## config.mk

```make
export PLATFORM = asap7
export DESIGN_NAME = cic_comp_fir
export DESIGN_NICKNAME = d
export VERILOG_FILES = /design/src/rtl/cic_comp_pkg.sv /design/src/rtl/fir_sat_round.sv /design/src/rtl/cic_comp_fir.sv
export SDC_FILE = /design/constraint.sdc
export NUM_CORES = 1
export LEC_CHECK = 0
export ABC_AREA = 0
export BUFFER_PORTS_ARGS = -buffer_cell BUFx4_ASAP7_75t_R
export CAP_MARGIN = 20
export CORE_ASPECT_RATIO = 1.2
export CORE_MARGIN = 1
export CORE_UTILIZATION = 35
export CORNER = TC
export CTS_CLUSTER_SIZE = 14
export DETAILED_ROUTE_END_ITERATION = 6
export PLACE_DENSITY = 0.52
export SETUP_SLACK_MARGIN = 50.0
export SLEW_MARGIN = 30
export SYNTH_ARGS = -nofsm -noshare
export SYNTH_HDL_FRONTEND = slang
export SYNTH_SLANG_ARGS = --single-unit
```

## constraint.sdc

```tcl
# times in ps, capacitances in fF
create_clock -name i_clock -period 1990 [get_ports i_clock]
set_input_delay 497.5 -clock i_clock [delete_from_list [all_inputs] [get_ports i_clock]]
set_output_delay 497.5 -clock i_clock [all_outputs]
set_load 5 [all_outputs]
```

## src/rtl/cic_comp_pkg.sv

```systemverilog
// Shared types and constants for the CIC compensation FIR.
// The default coefficient set is symmetric and sums to exactly 32768,
// so a DC input passes with unity gain in Q1.15.
package cic_comp_pkg;

    localparam int COEF_WIDTH_DEFAULT = 16;
    localparam int NUM_COEFS          = 16;

    typedef logic signed [COEF_WIDTH_DEFAULT-1:0] coef_t;

    typedef enum logic [1:0] {
        IDLE  = 2'd0,
        MAC   = 2'd1,
        ROUND = 2'd2
    } state_t;

    // Negative outer taps and a raised centre lift the upper passband to
    // cancel the sinc droop of the preceding CIC.
    localparam coef_t CIC_COMP_COEFS [NUM_COEFS] = '{
        -16'sd64,  -16'sd128,  16'sd128,  16'sd512,
         16'sd768,  16'sd1792, 16'sd4992, 16'sd8384,
         16'sd8384, 16'sd4992, 16'sd1792, 16'sd768,
         16'sd512,  16'sd128, -16'sd128, -16'sd64
    };

endpackage

```

## src/rtl/fir_sat_round.sv

```systemverilog
// Combinational round-half-up, arithmetic right shift and saturation.
// Used to bring a wide accumulator back to the sample width.
module fir_sat_round #(
    parameter int IN_W  = 28,
    parameter int SHIFT = 15,
    parameter int OUT_W = 8
) (
    input  logic signed [IN_W-1:0]  in_i,
    output logic signed [OUT_W-1:0] out_o
);

    // Half an output LSB, added before the shift so ties round upward.
    localparam logic signed [IN_W:0] HALF  = {{(IN_W+1-SHIFT){1'b0}}, 1'b1, {(SHIFT-1){1'b0}}};
    localparam logic signed [IN_W:0] MAX_V = {{(IN_W+2-OUT_W){1'b0}}, {(OUT_W-1){1'b1}}};
    localparam logic signed [IN_W:0] MIN_V = {{(IN_W+2-OUT_W){1'b1}}, {(OUT_W-1){1'b0}}};

    logic signed [IN_W:0] biased;
    logic signed [IN_W:0] shifted;

    // One guard bit keeps the rounding add from overflowing before the clamp.
    always_comb begin
        biased  = $signed({in_i[IN_W-1], in_i}) + HALF;
        shifted = biased >>> SHIFT;
        if (shifted > MAX_V) begin
            out_o = MAX_V[OUT_W-1:0];
        end else if (shifted < MIN_V) begin
            out_o = MIN_V[OUT_W-1:0];
        end else begin
            out_o = shifted[OUT_W-1:0];
        end
    end

endmodule

```

## src/rtl/cic_comp_fir.sv

```systemverilog
// CIC droop compensation FIR with decimate-by-2.
// Every valid input lands in a circular buffer of 2*NUM_TAPS samples; every
// second input starts a serial MAC (one tap per clock) over the newest
// NUM_TAPS samples. A start request while a result is in flight is dropped
// and latched in the sticky overrun flag.
//
// Input handshake: i_in_valid qualifies i_in_data for exactly the cycle it is
// high; there is no ready, so every qualified sample is written. o_out_valid
// is a one-cycle strobe and o_out_data holds its value between strobes.
//
// Timing from the edge that captures a triggering sample (E0):
//   E1..E16  MAC state issues buffer reads k=0..NUM_TAPS-1 (registered read)
//   E2..E17  products accumulate one clock behind the reads
//   E16      state enters ROUND, E17 back to IDLE (next trigger accepted at E17+1)
//   E18      rounded/saturated result registered, o_out_valid high
module cic_comp_fir
    import cic_comp_pkg::*;
#(
    parameter int WIDTH      = 8,
    parameter int COEF_WIDTH = COEF_WIDTH_DEFAULT,
    parameter int NUM_TAPS   = 16,
    parameter logic signed [COEF_WIDTH-1:0] COEFS [NUM_TAPS] = CIC_COMP_COEFS
) (
    input  logic                    i_clock,
    input  logic                    i_reset,
    input  logic signed [WIDTH-1:0] i_in_data,
    input  logic                    i_in_valid,
    output logic signed [WIDTH-1:0] o_out_data,
    output logic                    o_out_valid,
    output logic                    o_overrun
);

    localparam int DEPTH  = 2 * NUM_TAPS;
    localparam int AW     = $clog2(DEPTH);
    localparam int KW     = $clog2(NUM_TAPS);
    localparam int PROD_W = WIDTH + COEF_WIDTH;
    localparam int ACC_W  = PROD_W + KW;

    localparam logic [KW-1:0] K_LAST = KW'(NUM_TAPS - 1);

    // FSM
    state_t state_q;
    state_t state_d;
    logic   start;
    logic   mac_rd;
    logic   round_go;

    // Input side
    logic          phase_q;
    logic [AW-1:0] wptr_q;
    logic          overrun_q;
    logic          trigger;

    // Sample buffer and read port
    logic signed [WIDTH-1:0] mem_q [DEPTH];
    logic [AW-1:0]           base_q;
    logic [KW-1:0]           k_q;
    logic [AW-1:0]           rd_addr;
    logic signed [WIDTH-1:0] rd_q;
    logic [KW-1:0]           rd_k_q;
    logic                    rd_v_q;

    // Datapath
    logic signed [COEF_WIDTH-1:0] coef_sel;
    logic signed [PROD_W-1:0]     prod;
    logic signed [ACC_W-1:0]      prod_ext;
    logic signed [ACC_W-1:0]      acc_q;
    logic                         round_pend_q;
    logic signed [WIDTH-1:0]      sat_out;
    logic signed [WIDTH-1:0]      out_data_q;
    logic                         out_valid_q;

    // The second of each pair of valid inputs requests a computation.
    assign trigger = i_in_valid & phase_q;

    // Taps walk backwards from the triggering sample.
    assign rd_addr = base_q - {1'b0, k_q};

    assign coef_sel = COEFS[rd_k_q];
    assign prod     = rd_q * coef_sel;
    assign prod_ext = {{KW{prod[PROD_W-1]}}, prod};

    // State register.
    always_ff @(posedge i_clock) begin
        if (i_reset) begin
            state_q <= IDLE;
        end else begin
            state_q <= state_d;
        end
    end

    // Next-state decode and per-state control strobes.
    always_comb begin
        state_d  = state_q;
        start    = 1'b0;
        mac_rd   = 1'b0;
        round_go = 1'b0;
        case (state_q)
            IDLE: begin
                if (trigger) begin
                    start   = 1'b1;
                    state_d = MAC;
                end
            end
            MAC: begin
                mac_rd = 1'b1;
                if (k_q == K_LAST) begin
                    state_d = ROUND;
                end
            end
            ROUND: begin
                round_go = 1'b1;
                state_d  = IDLE;
            end
            default: state_d = IDLE;
        endcase
    end

    // Decimation phase, write pointer and sticky overrun flag.
    always_ff @(posedge i_clock) begin
        if (i_reset) begin
            phase_q   <= 1'b0;
            wptr_q    <= '0;
            overrun_q <= 1'b0;
        end else begin
            if (i_in_valid) begin
                phase_q <= ~phase_q;
                wptr_q  <= wptr_q + 1'b1;
            end
            if (trigger && (state_q != IDLE)) begin
                overrun_q <= 1'b1;
            end
        end
    end

    // Buffer write port: every qualified sample is stored, in any state.
    always_ff @(posedge i_clock) begin
        if (i_reset) begin
            for (int i = 0; i < DEPTH; i++) begin
                mem_q[i] <= '0;
            end
        end else if (i_in_valid) begin
            mem_q[wptr_q] <= i_in_data;
        end
    end

    // Buffer read port, registered along with the tap index it belongs to.
    always_ff @(posedge i_clock) begin
        if (i_reset) begin
            rd_q   <= '0;
            rd_k_q <= '0;
            rd_v_q <= 1'b0;
        end else begin
            rd_q   <= mem_q[rd_addr];
            rd_k_q <= k_q;
            rd_v_q <= mac_rd;
        end
    end

    // Tap counter and base address of the current window.
    always_ff @(posedge i_clock) begin
        if (i_reset) begin
            k_q    <= '0;
            base_q <= '0;
        end else if (start) begin
            k_q    <= '0;
            base_q <= wptr_q;
        end else if (mac_rd) begin
            k_q <= k_q + 1'b1;
        end
    end

    // Accumulator: cleared on start, one product per clock behind the reads.
    always_ff @(posedge i_clock) begin
        if (i_reset) begin
            acc_q <= '0;
        end else if (start) begin
            acc_q <= '0;
        end else if (rd_v_q) begin
            acc_q <= acc_q + prod_ext;
        end
    end

    fir_sat_round #(
        .IN_W  (ACC_W),
        .SHIFT (COEF_WIDTH - 1),
        .OUT_W (WIDTH)
    ) u_sat_round (
        .in_i  (acc_q),
        .out_o (sat_out)
    );

    // Output stage: the edge after ROUND, when the last product has landed.
    always_ff @(posedge i_clock) begin
        if (i_reset) begin
            round_pend_q <= 1'b0;
            out_data_q   <= '0;
            out_valid_q  <= 1'b0;
        end else begin
            round_pend_q <= round_go;
            out_valid_q  <= round_pend_q;
            if (round_pend_q) begin
                out_data_q <= sat_out;
            end
        end
    end

    assign o_out_data  = out_data_q;
    assign o_out_valid = out_valid_q;
    assign o_overrun   = overrun_q;

endmodule

```

## asap7_excerpts/config.mk

```make
# Some lines of asap7/config.mk
# The design's config.mk overrides what is set with ?=.
export DONT_USE_CELLS          = *x1p*_ASAP7* *xp*_ASAP7*
export DONT_USE_CELLS          += SDF* ICG*
export IO_PLACER_H             ?= M4
export IO_PLACER_V             ?= M5
export MIN_ROUTING_LAYER       ?= M2
export MIN_CLK_ROUTING_LAYER   ?= M4
export MAX_ROUTING_LAYER       ?= M7
```

## asap7_excerpts/tech.lef

```lef
# Some lines of asap7/lef/asap7_tech_1x_201209.lef
LAYER M1
  TYPE ROUTING ;
  DIRECTION VERTICAL ;
  PITCH 0.036 ;
  WIDTH 0.018 ;
END M1
LAYER M2
  TYPE ROUTING ;
  DIRECTION HORIZONTAL ;
  WIDTH 0.018 ;
  PITCH 0.045 0.036 ;
END M2
LAYER M3
  TYPE ROUTING ;
  DIRECTION VERTICAL ;
  PITCH 0.036 ;
  WIDTH 0.018 ;
END M3
LAYER M4
  TYPE ROUTING ;
  DIRECTION HORIZONTAL ;
  PITCH 0.048 ;
  WIDTH 0.024 ;
END M4
LAYER M5
  TYPE ROUTING ;
  DIRECTION VERTICAL ;
  PITCH 0.048 ;
  WIDTH 0.024 ;
END M5
LAYER M6
  TYPE ROUTING ;
  DIRECTION HORIZONTAL ;
  PITCH 0.064 ;
  WIDTH 0.032 ;
END M6
LAYER M7
  TYPE ROUTING ;
  DIRECTION VERTICAL ;
  PITCH 0.064 ;
  WIDTH 0.032 ;
  TYPE ROUTING ;
  DIRECTION VERTICAL ;
END M7
# Some lines of asap7/lef/asap7sc7p5t_28_R_1x_220121a.lef
SITE asap7sc7p5t
  CLASS CORE ;
  SIZE 0.054 BY 0.270 ;
END asap7sc7p5t
```

## asap7_excerpts/setRC.tcl

```tcl
# Some lines of asap7/setRC.tcl
# Resistance in kohm and capacitance in fF, per um of wire. Final timing uses extracted values instead.
set_layer_rc -layer M2 -resistance 4.62311E-02 -capacitance 1.84542E-01
set_layer_rc -layer M3 -resistance 3.63251E-02 -capacitance 1.53955E-01
set_layer_rc -layer M4 -resistance 2.03083E-02 -capacitance 1.89434E-01
set_layer_rc -layer M5 -resistance 1.93005E-02 -capacitance 1.71593E-01
set_layer_rc -layer M6 -resistance 1.18619E-02 -capacitance 1.76146E-01
set_layer_rc -layer M7 -resistance 1.25311E-02 -capacitance 1.47030E-01
set_wire_rc -signal -resistance 3.23151E-02 -capacitance 1.73323E-01
set_wire_rc -clock -resistance 5.13971E-02 -capacitance 1.44549E-01
```

## asap7_excerpts/cells.lib

```liberty
/* An excerpt, not the whole library; the values are those that the flow read. Cells: for some kinds
   of gate, the type with the most total area after synthesis of the first run. It also covers part
   of the worst setup path after synthesis of the first run. Some of that path's arcs have their
   delay table, in full. The other tables are samples, cut to their first index points. All files
   have the units and conditions of the first. Everything else is left out. */
/* asap7/lib/NLDM/asap7sc7p5t_AO_RVT_TT_nldm_211120.lib.gz */
library (asap7sc7p5t_AO_RVT_TT_nldm_211120) {
  delay_model : table_lookup;
  capacitive_load_unit (1,ff);
  leakage_power_unit : "1pW";
  time_unit : "1ps";
  voltage_unit : "1V";
  nom_temperature : 25;
  nom_voltage : 0.7;
  operating_conditions (PVT_0P7V_25C) {
    process : 1;
    temperature : 25;
    voltage : 0.7;
  }
  cell (AO21x1_ASAP7_75t_R) {
    area : 0.08748;
    leakage_power () {
      value : 121.333;
    }
    pin (Y) {
      direction : output;
      function : "(A1 * A2) + (B)";
      max_capacitance : 46.08;
    }
    pin (A1) {
      direction : input;
      capacitance : 0.556025;
    }
    pin (A2) {
      direction : input;
      capacitance : 0.57002;
    }
    pin (B) {
      direction : input;
      capacitance : 0.570737;
    }
  }
}
/* asap7/lib/NLDM/asap7sc7p5t_INVBUF_RVT_TT_nldm_220122.lib.gz */
library (asap7sc7p5t_INVBUF_RVT_TT_nldm_211120) {
  lu_table_template (delay_template_7x7_x1) {
    variable_1 : input_net_transition;
    variable_2 : total_output_net_capacitance;
  }
  cell (BUFx6f_ASAP7_75t_R) {
    area : 0.1458;
    pin (Y) {
      direction : output;
      function : "A";
      max_capacitance : 184.32;
      timing () {
        related_pin : "A";
        timing_sense : positive_unate;
        timing_type : combinational;
        cell_rise (delay_template_7x7_x1) {
          index_1 ("5, 10, 20, 40, 80, 160, 320");
          index_2 ("2.88, 5.76, 11.52, 23.04, 46.08, 92.16, 184.32");
          values ( \
            "14.6889, 17.1104, 21.3629, 29.3102, 44.8283, 75.684, 137.297", \
            "16.4199, 18.8364, 23.095, 31.0416, 46.5694, 77.4367, 139.047", \
            "19.7255, 22.1322, 26.3731, 34.3126, 49.7557, 80.5637, 142.182", \
            "24.7103, 27.1907, 31.4782, 39.4574, 54.9336, 85.8037, 147.427", \
            "31.5073, 34.1041, 38.4662, 46.4557, 61.9693, 92.7839, 154.335", \
            "40.4254, 43.3018, 47.886, 55.9021, 71.342, 102.21, 164.215", \
            "51.7087, 55.0676, 60.1395, 68.4044, 83.7605, 114.497, 176.085" \
          );
        }
      }
    }
    pin (A) {
      direction : input;
      capacitance : 1.20287;
    }
  }
  cell (INVx1_ASAP7_75t_R) {
    area : 0.04374;
    pin (Y) {
      direction : output;
      function : "!A";
      max_capacitance : 46.08;
      timing () {
        related_pin : "A";
        timing_sense : negative_unate;
        timing_type : combinational;
        cell_rise (delay_template_7x7_x1) {
          index_1 ("5, 10, 20, 40, 80, 160, 320");
          index_2 ("0.72, 1.44, 2.88, 5.76, 11.52, 23.04, 46.08");
          values ( \
            "6.90715, 9.84125, 15.5755, 26.9756, 49.6911, 95.0852, 185.841", \
            "8.69936, 11.6159, 17.3129, 28.738, 51.4415, 96.774, 187.526", \
            "11.5932, 15.2686, 21.1646, 32.4575, 55.0418, 100.506, 191.151", \
            "15.6899, 20.6986, 28.2361, 39.9619, 62.513, 107.798, 198.791", \
            "21.0838, 28.1233, 38.7407, 54.3196, 77.9532, 123.03, 213.516", \
            "28.5652, 38.3047, 53.061, 74.7708, 106.1, 154.007, 243.749", \
            "38.8422, 52.0426, 72.259, 102.852, 146.785, 210.057, 305.864" \
          );
        }
      }
    }
    pin (A) {
      direction : input;
      capacitance : 0.619928;
    }
  }
}
/* asap7/lib/NLDM/asap7sc7p5t_OA_RVT_TT_nldm_211120.lib.gz */
library (asap7sc7p5t_OA_RVT_TT_nldm_211120) {
  cell (OAI21x1_ASAP7_75t_R) {
    area : 0.11664;
    leakage_power () {
      value : 140.085;
    }
    pin (Y) {
      direction : output;
      function : "(!A1 * !A2) + (!B)";
      max_capacitance : 46.08;
    }
    pin (A1) {
      direction : input;
      capacitance : 1.1124;
    }
    pin (A2) {
      direction : input;
      capacitance : 0.952497;
    }
    pin (B) {
      direction : input;
      capacitance : 1.25069;
    }
  }
}
/* asap7/lib/NLDM/asap7sc7p5t_SEQ_RVT_TT_nldm_220123.lib */
library (asap7sc7p5t_SEQ_RVT_TT_nldm_220123) {
  lu_table_template (delay_template_7x7) {
    variable_1 : input_net_transition;
    variable_2 : total_output_net_capacitance;
  }
  power_lut_template (passive_power_template_7x1) {
    variable_1 : input_transition_time;
  }
  cell (DFFHQNx1_ASAP7_75t_R) {
    area : 0.2916;
    leakage_power () {
      value : 229.737;
    }
    pin (QN) {
      direction : output;
      function : "IQN";
      max_capacitance : 46.08;
      timing () {
        related_pin : "CLK";
        timing_sense : non_unate;
        timing_type : rising_edge;
        cell_rise (delay_template_7x7) {
          index_1 ("5, 10, 20, 40, 80, 160, 320");
          index_2 ("0.72, 1.44, 2.88, 5.76, 11.52, 23.04, 46.08");
          values ( \
            "46.8856, 51.7585, 59.6949, 73.0025, 96.6372, 142.289, 233.065", \
            "48.6113, 53.4897, 61.4278, 74.7336, 98.3684, 144.016, 234.801", \
            "51.8696, 56.7494, 64.6866, 77.9935, 101.628, 147.28, 238.056", \
            "57.2704, 62.1524, 70.0953, 83.3979, 107.046, 152.682, 243.462", \
            "64.7174, 69.5804, 77.5282, 90.8352, 114.478, 160.117, 250.894", \
            "74.8327, 79.7006, 87.6505, 100.964, 124.6, 170.263, 261.046", \
            "88.0252, 92.9301, 100.866, 114.184, 137.832, 183.475, 274.383" \
          );
        }
      }
    }
    pin (CLK) {
      direction : input;
      capacitance : 0.474736;
      internal_power () {
        when : "(!D * !QN)";
        fall_power (passive_power_template_7x1) {
          index_1 ("5, 10, 20");
          values ( \
            "0.573837, 0.570405, 0.564506" \
          );
        }
      }
    }
    pin (D) {
      direction : input;
      capacitance : 0.558822;
    }
    ff (IQN,IQNN) {
      clocked_on : "CLK";
      next_state : "!D";
    }
  }
}
/* asap7/lib/NLDM/asap7sc7p5t_SIMPLE_RVT_TT_nldm_211120.lib.gz */
library (asap7sc7p5t_SIMPLE_RVT_TT_nldm_211120) {
  cell (AND2x2_ASAP7_75t_R) {
    area : 0.08748;
    leakage_power () {
      value : 149.786;
    }
    pin (Y) {
      direction : output;
      function : "(A * B)";
      max_capacitance : 92.16;
    }
    pin (A) {
      direction : input;
      capacitance : 0.483326;
    }
    pin (B) {
      direction : input;
      capacitance : 0.526322;
    }
  }
}
```

==> Word-level counts from Yosys, hierarchy flattened <==
Memory sizes are Yosys's and may differ from the RTL's. A register that Yosys moved wholly into a read port is not among the register bits.
Cells that the tools add are included.
{ "classes": {"add_sub_neg": 5, "n_mul": 1, "order_cmp": 3, "n_eq_ne": 5, "mux": 19, "bitwise": 3, "n_reduce_logical": 6} }
{ "op_table": {"columns": ["cell", "count"], "rows": [
  ["16-bit two-way mux", 2],
  ["28-bit by 16-bit adder with 29-bit output (second input constant)", 1],
  ["28-bit by 24-bit adder with 28-bit output", 1],
  ["8-bit by 16-bit multiplier with 24-bit output", 1],
  ["8-bit two-way mux", 3],
  ["14-bit by 8-bit greater-than comparator with 1-bit output (second input constant)", 1],
  ["14-bit by 8-bit less-than comparator with 1-bit output (second input constant)", 1],
  ["1-bit two-way mux", 10],
  ["8-bit OR reduction", 1],
  ["5-bit by 1-bit adder with 5-bit output (second input constant)", 1],
  ["5-bit greater-or-equal comparator (second input constant)", 1],
  ["5-bit two-way mux", 1],
  ["4-bit inverter with 5-bit output", 1],
  ["5-bit by 4-bit subtractor with 5-bit output", 1],
  ["4-bit by 1-bit adder with 4-bit output (second input constant)", 1],
  ["4-bit equality test (second input constant)", 1],
  ["2-bit two-way mux", 2],
  ["2-bit != test (second input constant)", 2],
  ["2-bit case mux with 2 select lines", 1],
  ["2-bit by 1-bit equality test with 1-bit output (second input constant)", 1],
  ["2-bit equality test (second input constant)", 1],
  ["2-bit logical NOT", 1],
  ["2-bit AND reduction", 1],
  ["2-bit nonzero test", 1],
  ["4 further kinds", 4]
]} }
{ "word_totals": {"register_bits": 61, "mem_bits_rw": 256, "rom_bits": 256, "inputBits": 11, "out_inout_bits": 10, "word_cells": 56, "mem_count": 2} }
{ "memory_table": {"columns": ["name", "depth", "width", "read_ports", "rd_ports_with_merged_regs", "write_ports", "line", "text"], "rows": [
  ["(no name shown)", 16, 16, 1, 0, 0, "cic_comp_fir.sv:79", "assign coef_sel = COEFS[rd_k_q];"],
  ["mem_q", 32, 8, 1, 1, 32, "cic_comp_fir.sv:55", "logic signed [WIDTH-1:0] mem_q [DEPTH];"]
]} }

==> Depth between registers and ports, before layout <==
Gate-level depths: netlist of the first run.
{ "logic_depth": {"word_depth": 6, "mapped_depth": 27, "mapped_depth_nobuf": 24} }

==> By module <==
A second synthesis of the first run with hierarchy kept.
{ "unflattened": {"hier_cells": 2406, "area_unflattened_um2": 299.269} }
{ "by_module_without_submodules": {"columns": ["mod", "instances", "cells_per_inst", "area_per_inst_um2", "seq_area_each_um2"], "rows": [
  ["cic_comp_fir", 1, 2375, 295.624, 93.020],
  ["fir_sat_round", 1, 31, 3.645, 0.000]
]} }

==> Least setup slack after synthesis of the first run <==
Ideal clock, no wire load.
{ "synth_path": {"path_type": "register to register", "from": "register rd_k_q[1]", "to": "register acc_q[24]", "setup_ps": 20.1, "arrival_time_ps": 882.7, "required_time_ps": 1969.9, "setup_slack_ps": 1087.2, "path_stages_with_launch": 25, "path_buffers": 1, "synth_period_minus_slack_ps": 902.8, "cell_sequence": "DFFHQNx1 > BUFx6f > INVx1 > OA211x2 > OA21x2 > XOR2x2 > NOR2x1 > AOI21x1 > INVx1 > FAx1 > INVx1 > FAx1 > INVx1 > FAx1 > XNOR2x2 > OAI21x1 > AND2x2 > AO32x1 > AO21x1 > AO21x1 > OA21x2 > OA22x2 > XNOR2x2 > NAND2x1 > OA211x2"} }
{ "synth_via": {"elab_chain_cells": 6} }
{ "synth_rtl": {"columns": ["item", "line", "text"], "rows": [
  ["start: declaration", "cic_comp_fir.sv:60", "logic [KW-1:0] rd_k_q;"],
  ["start signal: assignment", "cic_comp_fir.sv:155", "rd_k_q <= k_q;"],
  ["4-bit inverter with 5-bit output (not written as such)", "cic_comp_fir.sv:79", null],
  ["memory read 16 x 16 bit", null, null],
  ["16-bit two-way mux (not written as such) (2 in a row)", "cic_comp_fir.sv:79", null],
  ["8-bit by 16-bit multiplier with 24-bit output", "cic_comp_fir.sv:80", "assign prod = rd_q * coef_sel;"],
  ["28-bit by 24-bit adder with 28-bit output", "cic_comp_fir.sv:180", "acc_q <= acc_q + prod_ext;"],
  ["end signal: assignment", "cic_comp_fir.sv:180", null],
  ["end: declaration", "cic_comp_fir.sv:67", "logic signed [ACC_W-1:0] acc_q;"]
]} }
Every way passes these cells. The select of a mux whose other input is x is not followed.
A chain may end at the register's enable or synchronous reset.

==> Final worst setup path of the first run <==
{ "layout_path": {"from": "register rd_k_q[2]", "to": "register acc_q[24]"} }
The elaborated chain is that of the path after synthesis.

==> Use of the excerpt's cells after synthesis of the first run <==
{ "synth_cell_usage": {"columns": ["cell_type", "count", "area_um2"], "rows": [
  ["DFFHQNx1", 319, 93.020],
  ["OAI21x1", 216, 25.194],
  ["AND2x2", 238, 20.820],
  ["AO21x1", 185, 16.184],
  ["INVx1", 198, 8.661],
  ["BUFx6f", 4, 0.583],
  ["types not in the excerpt (37)", 1180, 126.379],
  ["total", 2340, 290.842]
]} }

==> Cell delays on the worst setup path before layout of the first run <==
Ideal clock, no wire load.
{ "synth_path_start": {"path_type": "register to register", "launch_clk_at_ps": 0.0} }
{ "synth_path_arcs": {"columns": ["cell_type", "arc", "edge_in_out", "in_slew_ps", "load_cap_fF", "arc_delay_ps", "out_arrival_ps"], "rows": [
  ["DFFHQNx1", "CLK -> QN", "rise -> rise", 0.0, 1.20, 48.4, 48.4],
  ["BUFx6f", "A -> Y", "rise -> rise", 22.5, 6.64, 23.4, 71.8],
  ["INVx1", "A -> Y", "rise -> fall", 14.3, 1.53, 11.8, 83.7],
  ["OA211x2", "C -> Y", "fall -> fall", 13.7, 3.94, 46.4, 130.0],
  ["OA21x2", "A2 -> Y", "fall -> fall", 24.0, 1.48, 29.5, 159.6],
  ["XOR2x2", "A -> Y", "fall -> rise", 11.6, 1.99, 35.8, 195.4],
  ["NOR2x1", "B -> Y", "rise -> fall", 15.2, 3.28, 19.5, 214.9],
  ["AOI21x1", "B -> Y", "fall -> rise", 27.9, 5.23, 35.4, 250.3],
  ["INVx1", "A -> Y", "rise -> fall", 53.3, 18.44, 80.7, 331.0],
  ["FAx1", "B -> CON", "fall -> rise", 127.0, 0.62, 47.3, 378.2],
  ["FAx1", "CON -> SN", "rise -> fall", 58.0, 0.62, 20.0, 398.2],
  ["INVx1", "A -> Y", "fall -> rise", 39.6, 1.82, 22.6, 420.8],
  ["(+2 left out)", null, null, null, null, null, null],
  ["FAx1", "B -> SN", "rise -> fall", 23.7, 3.76, 99.6, 581.5],
  ["XNOR2x2", "A -> Y", "fall -> rise", 78.5, 2.75, 45.4, 626.9],
  ["OAI21x1", "B -> Y", "rise -> fall", 19.9, 2.41, 17.9, 644.8],
  ["AND2x2", "A -> Y", "fall -> fall", 33.7, 0.46, 27.8, 672.7],
  ["AO32x1", "A3 -> Y", "fall -> fall", 7.6, 2.02, 36.3, 708.9],
  ["AO21x1", "A1 -> Y", "fall -> fall", 20.4, 2.01, 29.6, 738.6],
  ["AO21x1", "A1 -> Y", "fall -> fall", 18.2, 1.51, 27.1, 765.7],
  ["OA21x2", "A2 -> Y", "fall -> fall", 15.0, 0.55, 24.5, 790.2],
  ["OA22x2", "B2 -> Y", "fall -> fall", 8.6, 2.08, 28.7, 819.0],
  ["XNOR2x2", "A -> Y", "fall -> fall", 14.4, 0.99, 28.2, 847.2],
  ["NAND2x1", "B -> Y", "fall -> rise", 10.5, 0.40, 9.0, 856.1],
  ["OA211x2", "C -> Y", "rise -> rise", 14.3, 0.56, 26.6, 882.7]
]} }
{ "synth_path_end": {"arrival_time_ps": 882.7, "required_time_ps": 1969.9, "setup_slack_ps": 1087.2} }

==> reports/results.ini, run 1 <==
[run_status]
status = finished, final reports clean

[timing]
hold_viol_final = 0
rsz0062_at_grt = no
finalSetupTns_ps = 0
worst_pin_slew_ps = 211.8
finalSetupViolations = 0
hold-worst-slack_ps = 64.99
fmax_ghz = 0.9662
slew_viol_final = 0
fin_crit_sh_pct = 52.01
skew_ps = 10.45
fin_crit_ps = 1035
max_slew_margin_pct = 33.81

[logic_synthesis]
syn_area_per_cell_um2 = 0.1243
synth_largest_area_cell = DFFHQNx1
ys_async_sr_fraction_pct = 0
synth_area_leaders = DFFHQNx1 (32%), OAI21x1 (8.7%), OA21x2 (8.3%)
yosysTopAreaCellShare_pct = 31.98
yosysSeqAreaShare_pct = 31.98
synth_nets = 2410
synth_warnings = 1
synthFlopType = DFFHQNx1
syn_area_um2 = 290.8
synth_cell_types = 43
synth_seq_cells = 319
syn_inst = 2340

[clock_tree]
cts.htree.levels = 1
post_cts_resized = 0
clk_pin_slew_ps = 14
cts_sinks = 319
clock_tree.root_cell = BUFx8
cts_hold_buf = 0
post-cts-setup-buffers = 0
clk-insertion-delay-late_ps = 99
cts_made_buffers = 26
cts_tree = built
clock_path_buffers = 3

[setup_path]
critPathCaptureType = register
startpoint_type = register
cp.required_ps = 2080
crit_path_max_fanout = 11
crit_family = compound AO/OA/AOI/OAI gates
critPathSlowestCell = FAx1
crit_type = reg -> reg
crit_arrival_ps = 1125
critical_path_buf_inv_count = 3
path_cells = AND3x1 > AO21x1 > NAND2x1 > XOR2x2 > NOR2x1 > AOI21x1 > INVx1 > FAx1 > INVx1 > FAx1 > INVx1 > FAx1 > XNOR2x2 > OAI21x1 > AND2x2 > AO32x1 > AO21x1 > AO21x1 > OA21x2 > OA22x2 > XNOR2x2 > NAND2x1 > OA211x2
slowest_delay_ps = 109

[place]
io_buffers = 20
dp_hpwl_um = 4055
gp_congestion = 0.5631
dpl.cell_count = 2479

[floorplan]
io_pins = 21
die_h_um = 33.58
die_area_um2 = 950.8
die_w_um = 28.32
core_um2 = 822.0
initial_core_util_pct = 35.38
rows = 116

[route]
drt_wl_total_um = 6348
drtIter0Drc = 394
via_count = 19420
ant_nets = 0
wl_per_cell_um = 2.525
drcViolationCount = 0
vias_per_cell = 7.724
first_pass_iters = 3

[cells_and_area]
nets = 2292
final_common_cell = DFFHQNx1
final_util_pct = 36.44
fill_cells = 3920
drive_gt1_share_pct = 36.39
final_cells = 2514
multiInputGateArea_um2 = 175.0
regArea_um2 = 93.02
final_cell_mix = DFFHQNx1 (319), AND2x2 (238), OA21x2 (237)
syn2layout_area_growth_pct = 2.988
diodes = 0

[power_and_ir_drop]
fin_total_pwr_mw = 1.079
power_switching_uw = 421.1
clkPwrFrac_pct = 14.7
peakVddDrop_mv = 2.156
p_leak_nw = 296.0
swShare_pct = 39.03
power_frac_comb_pct = 66.1
power_density_nw_per_um2 = 3602
pwr-share-seq_pct = 19.2
internal_power_uw = 657.5

[global_routing]
grt_max_degree = 132
grt_pass1_vias = 17700
grt_pass1_wl_um = 9778
grtUsageTotal_pct = 7.956
gr-total-overflow = 0

[run]
maxCapViolCount = 0

[hold_path]
hold_class = reg -> reg

-- state kept, by name, summed over array words and instances (netlist names) --
register,count
mem_q,256
acc_q,22
o_out_data,8
rd_q,8
base_q,5
wptr_q,5
k_q,4
rd_k_q,4
state_q,2
o_out_valid,1
o_overrun,1
phase_q,1
rd_v_q,1
round_pend_q,1
-- path summary, 6_finish.rpt --
kind         cells after the start  startpoint  slack [ps]           end
max reg2reg                     23   rd_k_q[2]         955     acc_q[24]
min reg2reg                      1  state_q[0]          65  round_pend_q
min                              1  state_q[0]          65  round_pend_q
max                             23   rd_k_q[2]         955     acc_q[24]
-- Yosys cell counts, types with 3 or more instances --
cell type  number
AOI211x1       11
INVx1         198
XOR2x2         41
AOI21x1        15
OR4x1          16
OA21x2        237
OR2x2          35
AO21x1        185
NAND2x1        70
XNOR2x2        70
BUFx6f          4
FAx1           59
AO31x2          3
NOR2x1         57
OA211x2        93
OAI21x1       216
AND3x1         46
AO32x1         13
MAJx2           8
DFFHQNx1      319
AND4x1         13
AO221x1         3
OR3x1         183
AND2x2        238
BUFx2         180
OA22x2          4
-- stage by stage --
stage          area (µm²)  setup slack [ps]
3_5_place_dp        289.1             948.6
6_report            299.5             955.0
5_1_grt             299.5             906.1
3_3_place_gp        288.8             962.1
2_1_floorplan       290.8              1087
4_1_cts             297.5             949.6
-- power groups by stage --
| stage | Sequential [mW] | Clock (mW) | Combinational, mW |
|---|---|---|---|
| finish | 0.207 | 0.159 | 0.713 |
| global route | 0.207 | 0.168 | 0.746 |
| CTS | 0.207 | 0.161 | 0.713 |
| detailed placement | 0.213 | 0 | 0.712 |
| global placement | 0.212 | 0 | 0.704 |
| floorplan | 0.207 | 0 | 0.666 |
-- routing by layer --
metal / wire length, µm / share of wire (%) / vias up / GRT usage [%]
M2: 2526 / 40 / 11160 / 18.29
M6: 0 / 0 / 0 / 0
M1: - / - / 7518 / -
M7: 0 / 0 / - / 0
M3: 3381 / 53 / 669 / 17.80
M4: 345 / 5.4 / 74 / 1.131
M5: 94 / 1.5 / 0 / 0.9663
-- worst register-to-register path: stages (launching register included) --
cell and delay (ps):
DFFHQNx1 87, AND3x1 49, AO21x1 61, NAND2x1 30
XOR2x2 45, NOR2x1 21, AOI21x1 41, INVx1 88
FAx1 73, INVx1 24, FAx1 44, INVx1 20
FAx1 110, XNOR2x2 51, OAI21x1 20, AND2x2 30
AO32x1 38, AO21x1 34, AO21x1 30, OA21x2 26
OA22x2 29, XNOR2x2 31, NAND2x1 8, OA211x2 40
-- logic make-up after synthesis --
group / synth area share (%)
AO/OA/AOI/OAI: 29.08
AND/OR/NAND/NOR: 20.30
buffers and inverters: 7.835
flip-flops: 31.98
XOR/XNOR: 6.301
adder cells (fa/ha/maj): 4.502
-- cell type report --
| type | count | area share (%) |
|---|---|---|
| Clock buffer | 29 | 2.809 |
| Inverter | 200 | 2.935 |
| Multi-Input combinational cell | 1634 | 58.44 |
| Sequential cell | 319 | 31.06 |
| Tap cell | 291 | 2.833 |
| Timing Repair Buffer | 41 | 1.932 |
No activity file was read; power rests on OpenSTA's default activity.
==> run 2: changes to the inputs <==
clock period = 1060 ps   (was 1990 ps; I/O delays follow)
==> run 2 against run 1 <==
  * Clock-buffer cell count shrank 1
  * Utilization about the same
  * Highest routed layer unchanged
  * Register-to-register slack worse by 850 ps
  * Critical endpoint unchanged
  * Critical path depth unchanged
==> reports/results.ini, run 2 (synthesized netlist as in run 1, its figures left out) <==
[setup_path]
critPathCaptureType = register
reg2regPathDepth = 23  ; unchanged
slowest_delay_ps = 87  ; -22 ps
crit_path_max_fanout = 11  ; unchanged
crit_type = reg -> reg
cp.required_ps = 1150  ; -930 ps
startpoint_type = register
critPathSlowestCell = DFFHQNx1
path_cells = AND3x1 > AO21x1 > NAND2x1 > XOR2x2 > NOR2x1 > AOI21x1 > INVx1 > FAx1 > INVx1 > FAx1 > INVx1 > FAx1 > XNOR2x2 > OR3x1 > AND2x2 > AND4x1 > AO21x1 > AO21x1 > OA21x2 > OA22x2 > XNOR2x2 > NAND2x1 > OA211x2
crit_arrival_ps = 1044  ; -80 ps

[clock_tree]
post_cts_resized = 0  ; unchanged
clock_tree.root_cell = BUFx8
cts.htree.levels = 1  ; unchanged
cts_sinks = 319  ; unchanged
clock_path_buffers = 3  ; unchanged
cts_hold_buf = 0  ; unchanged
clk-insertion-delay-late_ps = 98  ; about the same
cts_tree = built
post-cts-setup-buffers = 0  ; unchanged
cts_made_buffers = 26  ; unchanged
clk_pin_slew_ps = 13  ; about the same

[global_routing]
grt_max_degree = 110  ; -17%
gr-total-overflow = 0  ; unchanged
grtUsageTotal_pct = 7.966  ; +0.0099 points
grt_pass1_vias = 17660  ; -0.21%
grt_pass1_wl_um = 9758  ; -0.20%

[timing]
worst_pin_slew_ps = 212.7  ; +0.9023 ps
rsz0062_at_grt = no
setup_slack_ps = 105.7  ; -849.4 ps
finalSetupTns_ps = 0  ; unchanged
fin_crit_ps = 954.3  ; -80.64 ps
fin_crit_sh_pct = 90.03  ; +38 points
max_slew_margin_pct = 33.53  ; -0.28 points
finalSetupViolations = 0  ; unchanged
fmax_ghz = 1.048  ; +8.5%
slew_viol_final = 0  ; unchanged
skew_ps = 11.52  ; +1.069 ps
hold_viol_final = 0  ; unchanged

[cells_and_area]
finalInstanceArea_um2 = 299.8  ; +0.10%
drive_gt1_share_pct = 36.51  ; +0.11 points
final_cells = 2518  ; +0.16%
nets = 2297  ; +0.22%
largest_reg_flops = 256  ; unchanged
final_common_cell = DFFHQNx1
final_cell_mix = DFFHQNx1 (319), AND2x2 (238), OA21x2 (237)
top_regs = mem_q: 256 flops, acc_q: 22 flops
largest_register = mem_q
diodes = 0  ; unchanged
syn2layout_area_growth_pct = 3.093

[hold_path]
min_delay_path_depth = 1  ; unchanged
hold_class = reg -> reg

[route]
route.m4.wl_um = 353  ; +2.3%
routedLengthm2_um = 2528  ; about the same
drt_wl_total_um = 6353  ; about the same
wl_per_cell_um = 2.523  ; about the same
first_pass_iters = 6  ; +3
via_count = 19240  ; -0.93%
wl_m3_um = 3379  ; about the same
route.top_layer_used = M5
ant_nets = 0  ; unchanged
vias_per_cell = 7.641  ; -1.1%
drtIter0Drc = 320  ; -19%
drcViolationCount = 0  ; unchanged

[place]
post-place-ws_ps = 56.48  ; -892.1 ps
io_buffers = 20  ; unchanged
placed_cell_area_um2 = 289.6  ; +0.19%
dp_hpwl_um = 4162  ; +2.6%
gp_congestion = 0.5561  ; -1.2%
dpl.cell_count = 2483  ; +0.16%

[floorplan]
die_w_um = 28.32  ; unchanged
die_h_um = 33.58  ; unchanged
rows = 116  ; unchanged
die_area_um2 = 950.8  ; unchanged
core_um2 = 822.0  ; unchanged
io_pins = 21  ; unchanged
initial_core_util_pct = 35.38  ; unchanged

[power_and_ir_drop]
peakVddDrop_mv = 3.629  ; +68%
p_leak_nw = 296.8  ; +0.27%
power_density_nw_per_um2 = 6773  ; +88%
fin_total_pwr_mw = 2.031  ; +88%

[run]
maxCapViolCount = 0  ; unchanged

[run_status]
status = finished, final reports clean

-- run 2: power breakdown --
part / internal [mW] / switching (mW) / total (mW)
logic: 0.700 / 0.643 / 1.34
registers: 0.373 / 0.0162 / 0.389
clock network: 0.168 / 0.131 / 0.299
-- run 2: final timing paths --
path                                 start      endpoint  slack (ps)
worst max register to register   rd_k_q[2]     acc_q[24]         106
worst min-delay path            state_q[0]  round_pend_q          65
worst min register to register  state_q[0]  round_pend_q          65
worst max-delay path             rd_k_q[2]     acc_q[24]         106
-- run 2: final cells by class --
class / count / area [µm²]
inverters: 200 / 8.792
multi-input cells: 1634 / 175.0
fillers: 3871 / 522.1
repair buffers: 46 / 6.080
flip-flops and latches: 319 / 93.02
well taps: 291 / 8.486
clock buffers: 28 / 8.427
-- run 2: stage by stage --
step	hold WS, ps	utilization (%)
after floorplan	62.73	-
after global placement	65.02	35.14
after detailed placement	65.47	35.24
after CTS	65.64	36.26
after global routing	67.14	36.48
final	65.32	36.48
-- run 2: worst max-delay path: cells and delay by family (launching register included) --
| kind | cells | cell delay, ps |
|---|---|---|
| compound gates | 7 | 252 |
| xor+xnor | 3 | 129 |
| fa+ha+maj | 3 | 186 |
| buf+inv | 3 | 106 |
| flops | 1 | 87 |
| simple gates | 7 | 185 |
-- run 2: metal layers --
| metal | track usage [%] | vias up |
|---|---|---|
| M6 | 0 | 0 |
| M4 | 1.216 | 76 |
| M5 | 0.9705 | 0 |
| M1 | - | 7529 |
| M2 | 18.31 | 10970 |
| M3 | 17.76 | 668 |
| M7 | 0 | - |
==> run 3: changes to the inputs <==
MAX_ROUTING_LAYER = M5   (was default)
==> run 3 against run 2 <==
  * Utilization decreased by 0.091 points
  * Clock-buffer cell count increased by 1
  * Sequential share of layout area increased by 0.077 points
  * Clock power about the same
  * Flip-flop and latch count unchanged
  * Global-route usage increased by 2.5 points
  * Routed wire length increased by 1.1%
  * Combinational power about the same
  * Maximum frequency decreased by 2.2%
  * Clock skew increased by 1.8 ps
  * Critical endpoint is now acc_q[27]
==> reports/results.ini, run 3 (synthesized netlist as in run 1, its figures left out) <==
[run_status]
status = finished, final reports clean

[floorplan]
core_um2 = 822.0  ; unchanged
die_area_um2 = 950.8  ; unchanged
initial_core_util_pct = 35.38  ; unchanged
die_w_um = 28.32  ; unchanged
die_h_um = 33.58  ; unchanged
io_pins = 21  ; unchanged
rows = 116  ; unchanged

[clock_tree]
clk-insertion-delay-late_ps = 100  ; +2 ps
cts_hold_buf = 0  ; unchanged
cts_tree = built
cts_made_buffers = 26  ; unchanged
clock_path_buffers = 3  ; unchanged
clock_tree.root_cell = BUFx8
cts_sinks = 319  ; unchanged
clk_pin_slew_ps = 15  ; +2 ps
cts.htree.levels = 1  ; unchanged

[cells_and_area]
final_common_cell = DFFHQNx1
diodes = 0  ; unchanged
syn2layout_area_growth_pct = 2.837
largest_register = mem_q
nets = 2294  ; -0.13%
final_cell_mix = DFFHQNx1 (319), AND2x2 (238), OA21x2 (237)
final_cells = 2516  ; -0.079%
finalInstanceArea_um2 = 299.1  ; -0.25%
drive_gt1_share_pct = 36.45  ; -0.057 points
largest_reg_flops = 256  ; unchanged
final_util_pct = 36.39  ; -0.091 points
top_regs = mem_q: 256 flops, acc_q: 22 flops

[place]
placed_cell_area_um2 = 289.6  ; unchanged
io_buffers = 20  ; unchanged
gp_congestion = 0.6144  ; +10%
dpl.cell_count = 2483  ; unchanged
post-place-ws_ps = 51.02  ; -5.464 ps
dp_hpwl_um = 4173  ; +0.28%

[route]
drcViolationCount = 0  ; unchanged
via_count = 19260  ; +0.13%
drtIter0Drc = 372  ; +16%
first_pass_iters = 6  ; unchanged
vias_per_cell = 7.657  ; +0.21%
wl_per_cell_um = 2.553  ; +1.2%
ant_nets = 0  ; unchanged
drt_wl_total_um = 6424  ; +1.1%

[setup_path]
cp.required_ps = 1146  ; -4 ps
critPathSlowestCell = FAx1
slowest_delay_ps = 112  ; +25 ps
crit_family = simple AND/OR/NAND/NOR gates
crit_path_max_fanout = 13  ; +2
critical_path_buf_inv_count = 2  ; -1
critPathCaptureType = register
path_cells = AND3x1 > AO21x1 > NAND2x1 > XOR2x2 > NOR2x1 > AOI21x1 > INVx1 > FAx1 > BUFx3 > XNOR2x2 > FAx1 > OR2x2 > OR4x1 > OR3x1 > AND4x1 > NAND2x1 > AO31x2 > MAJx2 > AND4x1 > OR3x1
crit_arrival_ps = 1061  ; +17 ps
startpoint_type = register
crit_type = reg -> reg

[global_routing]
gr-total-overflow = 0  ; unchanged
grt_pass1_vias = 17640  ; -0.16%
grtUsageTotal_pct = 10.45  ; +2.5 points
grt_pass1_wl_um = 9813  ; +0.56%
grt_max_degree = 110  ; unchanged

[timing]
finalSetupViolations = 0  ; unchanged
skew_ps = 13.36  ; +1.844 ps
fin_crit_ps = 975.5  ; +21.13 ps
slew_viol_final = 0  ; unchanged
setup_slack_ps = 84.55  ; -21.13 ps
fmax_ghz = 1.025  ; -2.2%
finalSetupTns_ps = 0  ; unchanged
max_slew_margin_pct = 33.42  ; -0.11 points
hold_viol_final = 0  ; unchanged
worst_pin_slew_ps = 213.0  ; +0.3434 ps
rsz0062_at_grt = no
fin_crit_sh_pct = 92.02  ; +2.0 points

[power_and_ir_drop]
peakVddDrop_mv = 3.539  ; -2.5%
p_leak_nw = 294.8  ; -0.66%
power_density_nw_per_um2 = 6806  ; +0.48%

[hold_path]
hold_class = reg -> reg

[run]
maxCapViolCount = 0  ; unchanged

-- run 3: changes by cell type in the layout (fill, tap and decap cells not counted) --
cell,previous run,this run
BUFx10,2,1
BUFx16f,26,24
BUFx2,0,1
BUFx3,16,15
BUFx4f,0,1
-- run 3: worst paths after layout --
kind / from / end / slack [ps] / cells after the start
min: state_q[0] / round_pend_q / 65 / 1
max: rd_k_q[2] / acc_q[27] / 85 / 20
max reg2reg: rd_k_q[2] / acc_q[27] / 85 / 20
min reg2reg: state_q[0] / round_pend_q / 65 / 1
-- run 3: repair_timing --
action	4_1_cts	5_1_grt
endpoints found under the setup margin	0	5
resized for setup	0	0
endpoints found under the hold margin	0	0
setup buffers	0	2
-- run 3: power by group --
part / leakage, nW / switching [mW] / internal, mW / total, mW
clock network: 13.2 / 0.133 / 0.167 / 0.300
logic: 212 / 0.644 / 0.703 / 1.35
registers: 69.9 / 0.0163 / 0.373 / 0.389
total: 295 / 0.793 / 1.24 / 2.04
-- run 3: layer usage --
layer / GRT usage, % / up-vias / wire [µm]
M1: - / 7524 / -
M2: 18.31 / 11080 / 2587
M3: 17.98 / 583 / 3436
M4: 1.200 / 73 / 304
M5: 1.071 / 0 / 96
M6: - / 0 / 0
M7: - / - / 0
-- run 3: per-stage QoR --
step | hold slack (ps) | power (mW)
after global placement | 65.03 | 1.723
after CTS | 65.37 | 2.031
final | 64.56 | 2.036
after detailed placement | 65.44 | 1.736
after floorplan | 62.73 | 1.639
after global routing | 67.64 | 2.116
-- run 3: area by class of cell --
type	count	area [µm²]
clock buffer	29	8.413
fill	3880	522.9
inverter	200	8.792
multi-input combinational	1634	175.0
sequential	319	93.02
tap	291	8.486
timing repair buffer	43	5.351
-- run 3: worst register-to-register path: cells and delay by family, from the launching register on --
kind	cells	stage delay (ps)
compound gates	3	134
buf+inv	2	107
flops	1	87
simple gates	10	306
fa+ha+maj	3	252
xor+xnor	2	80
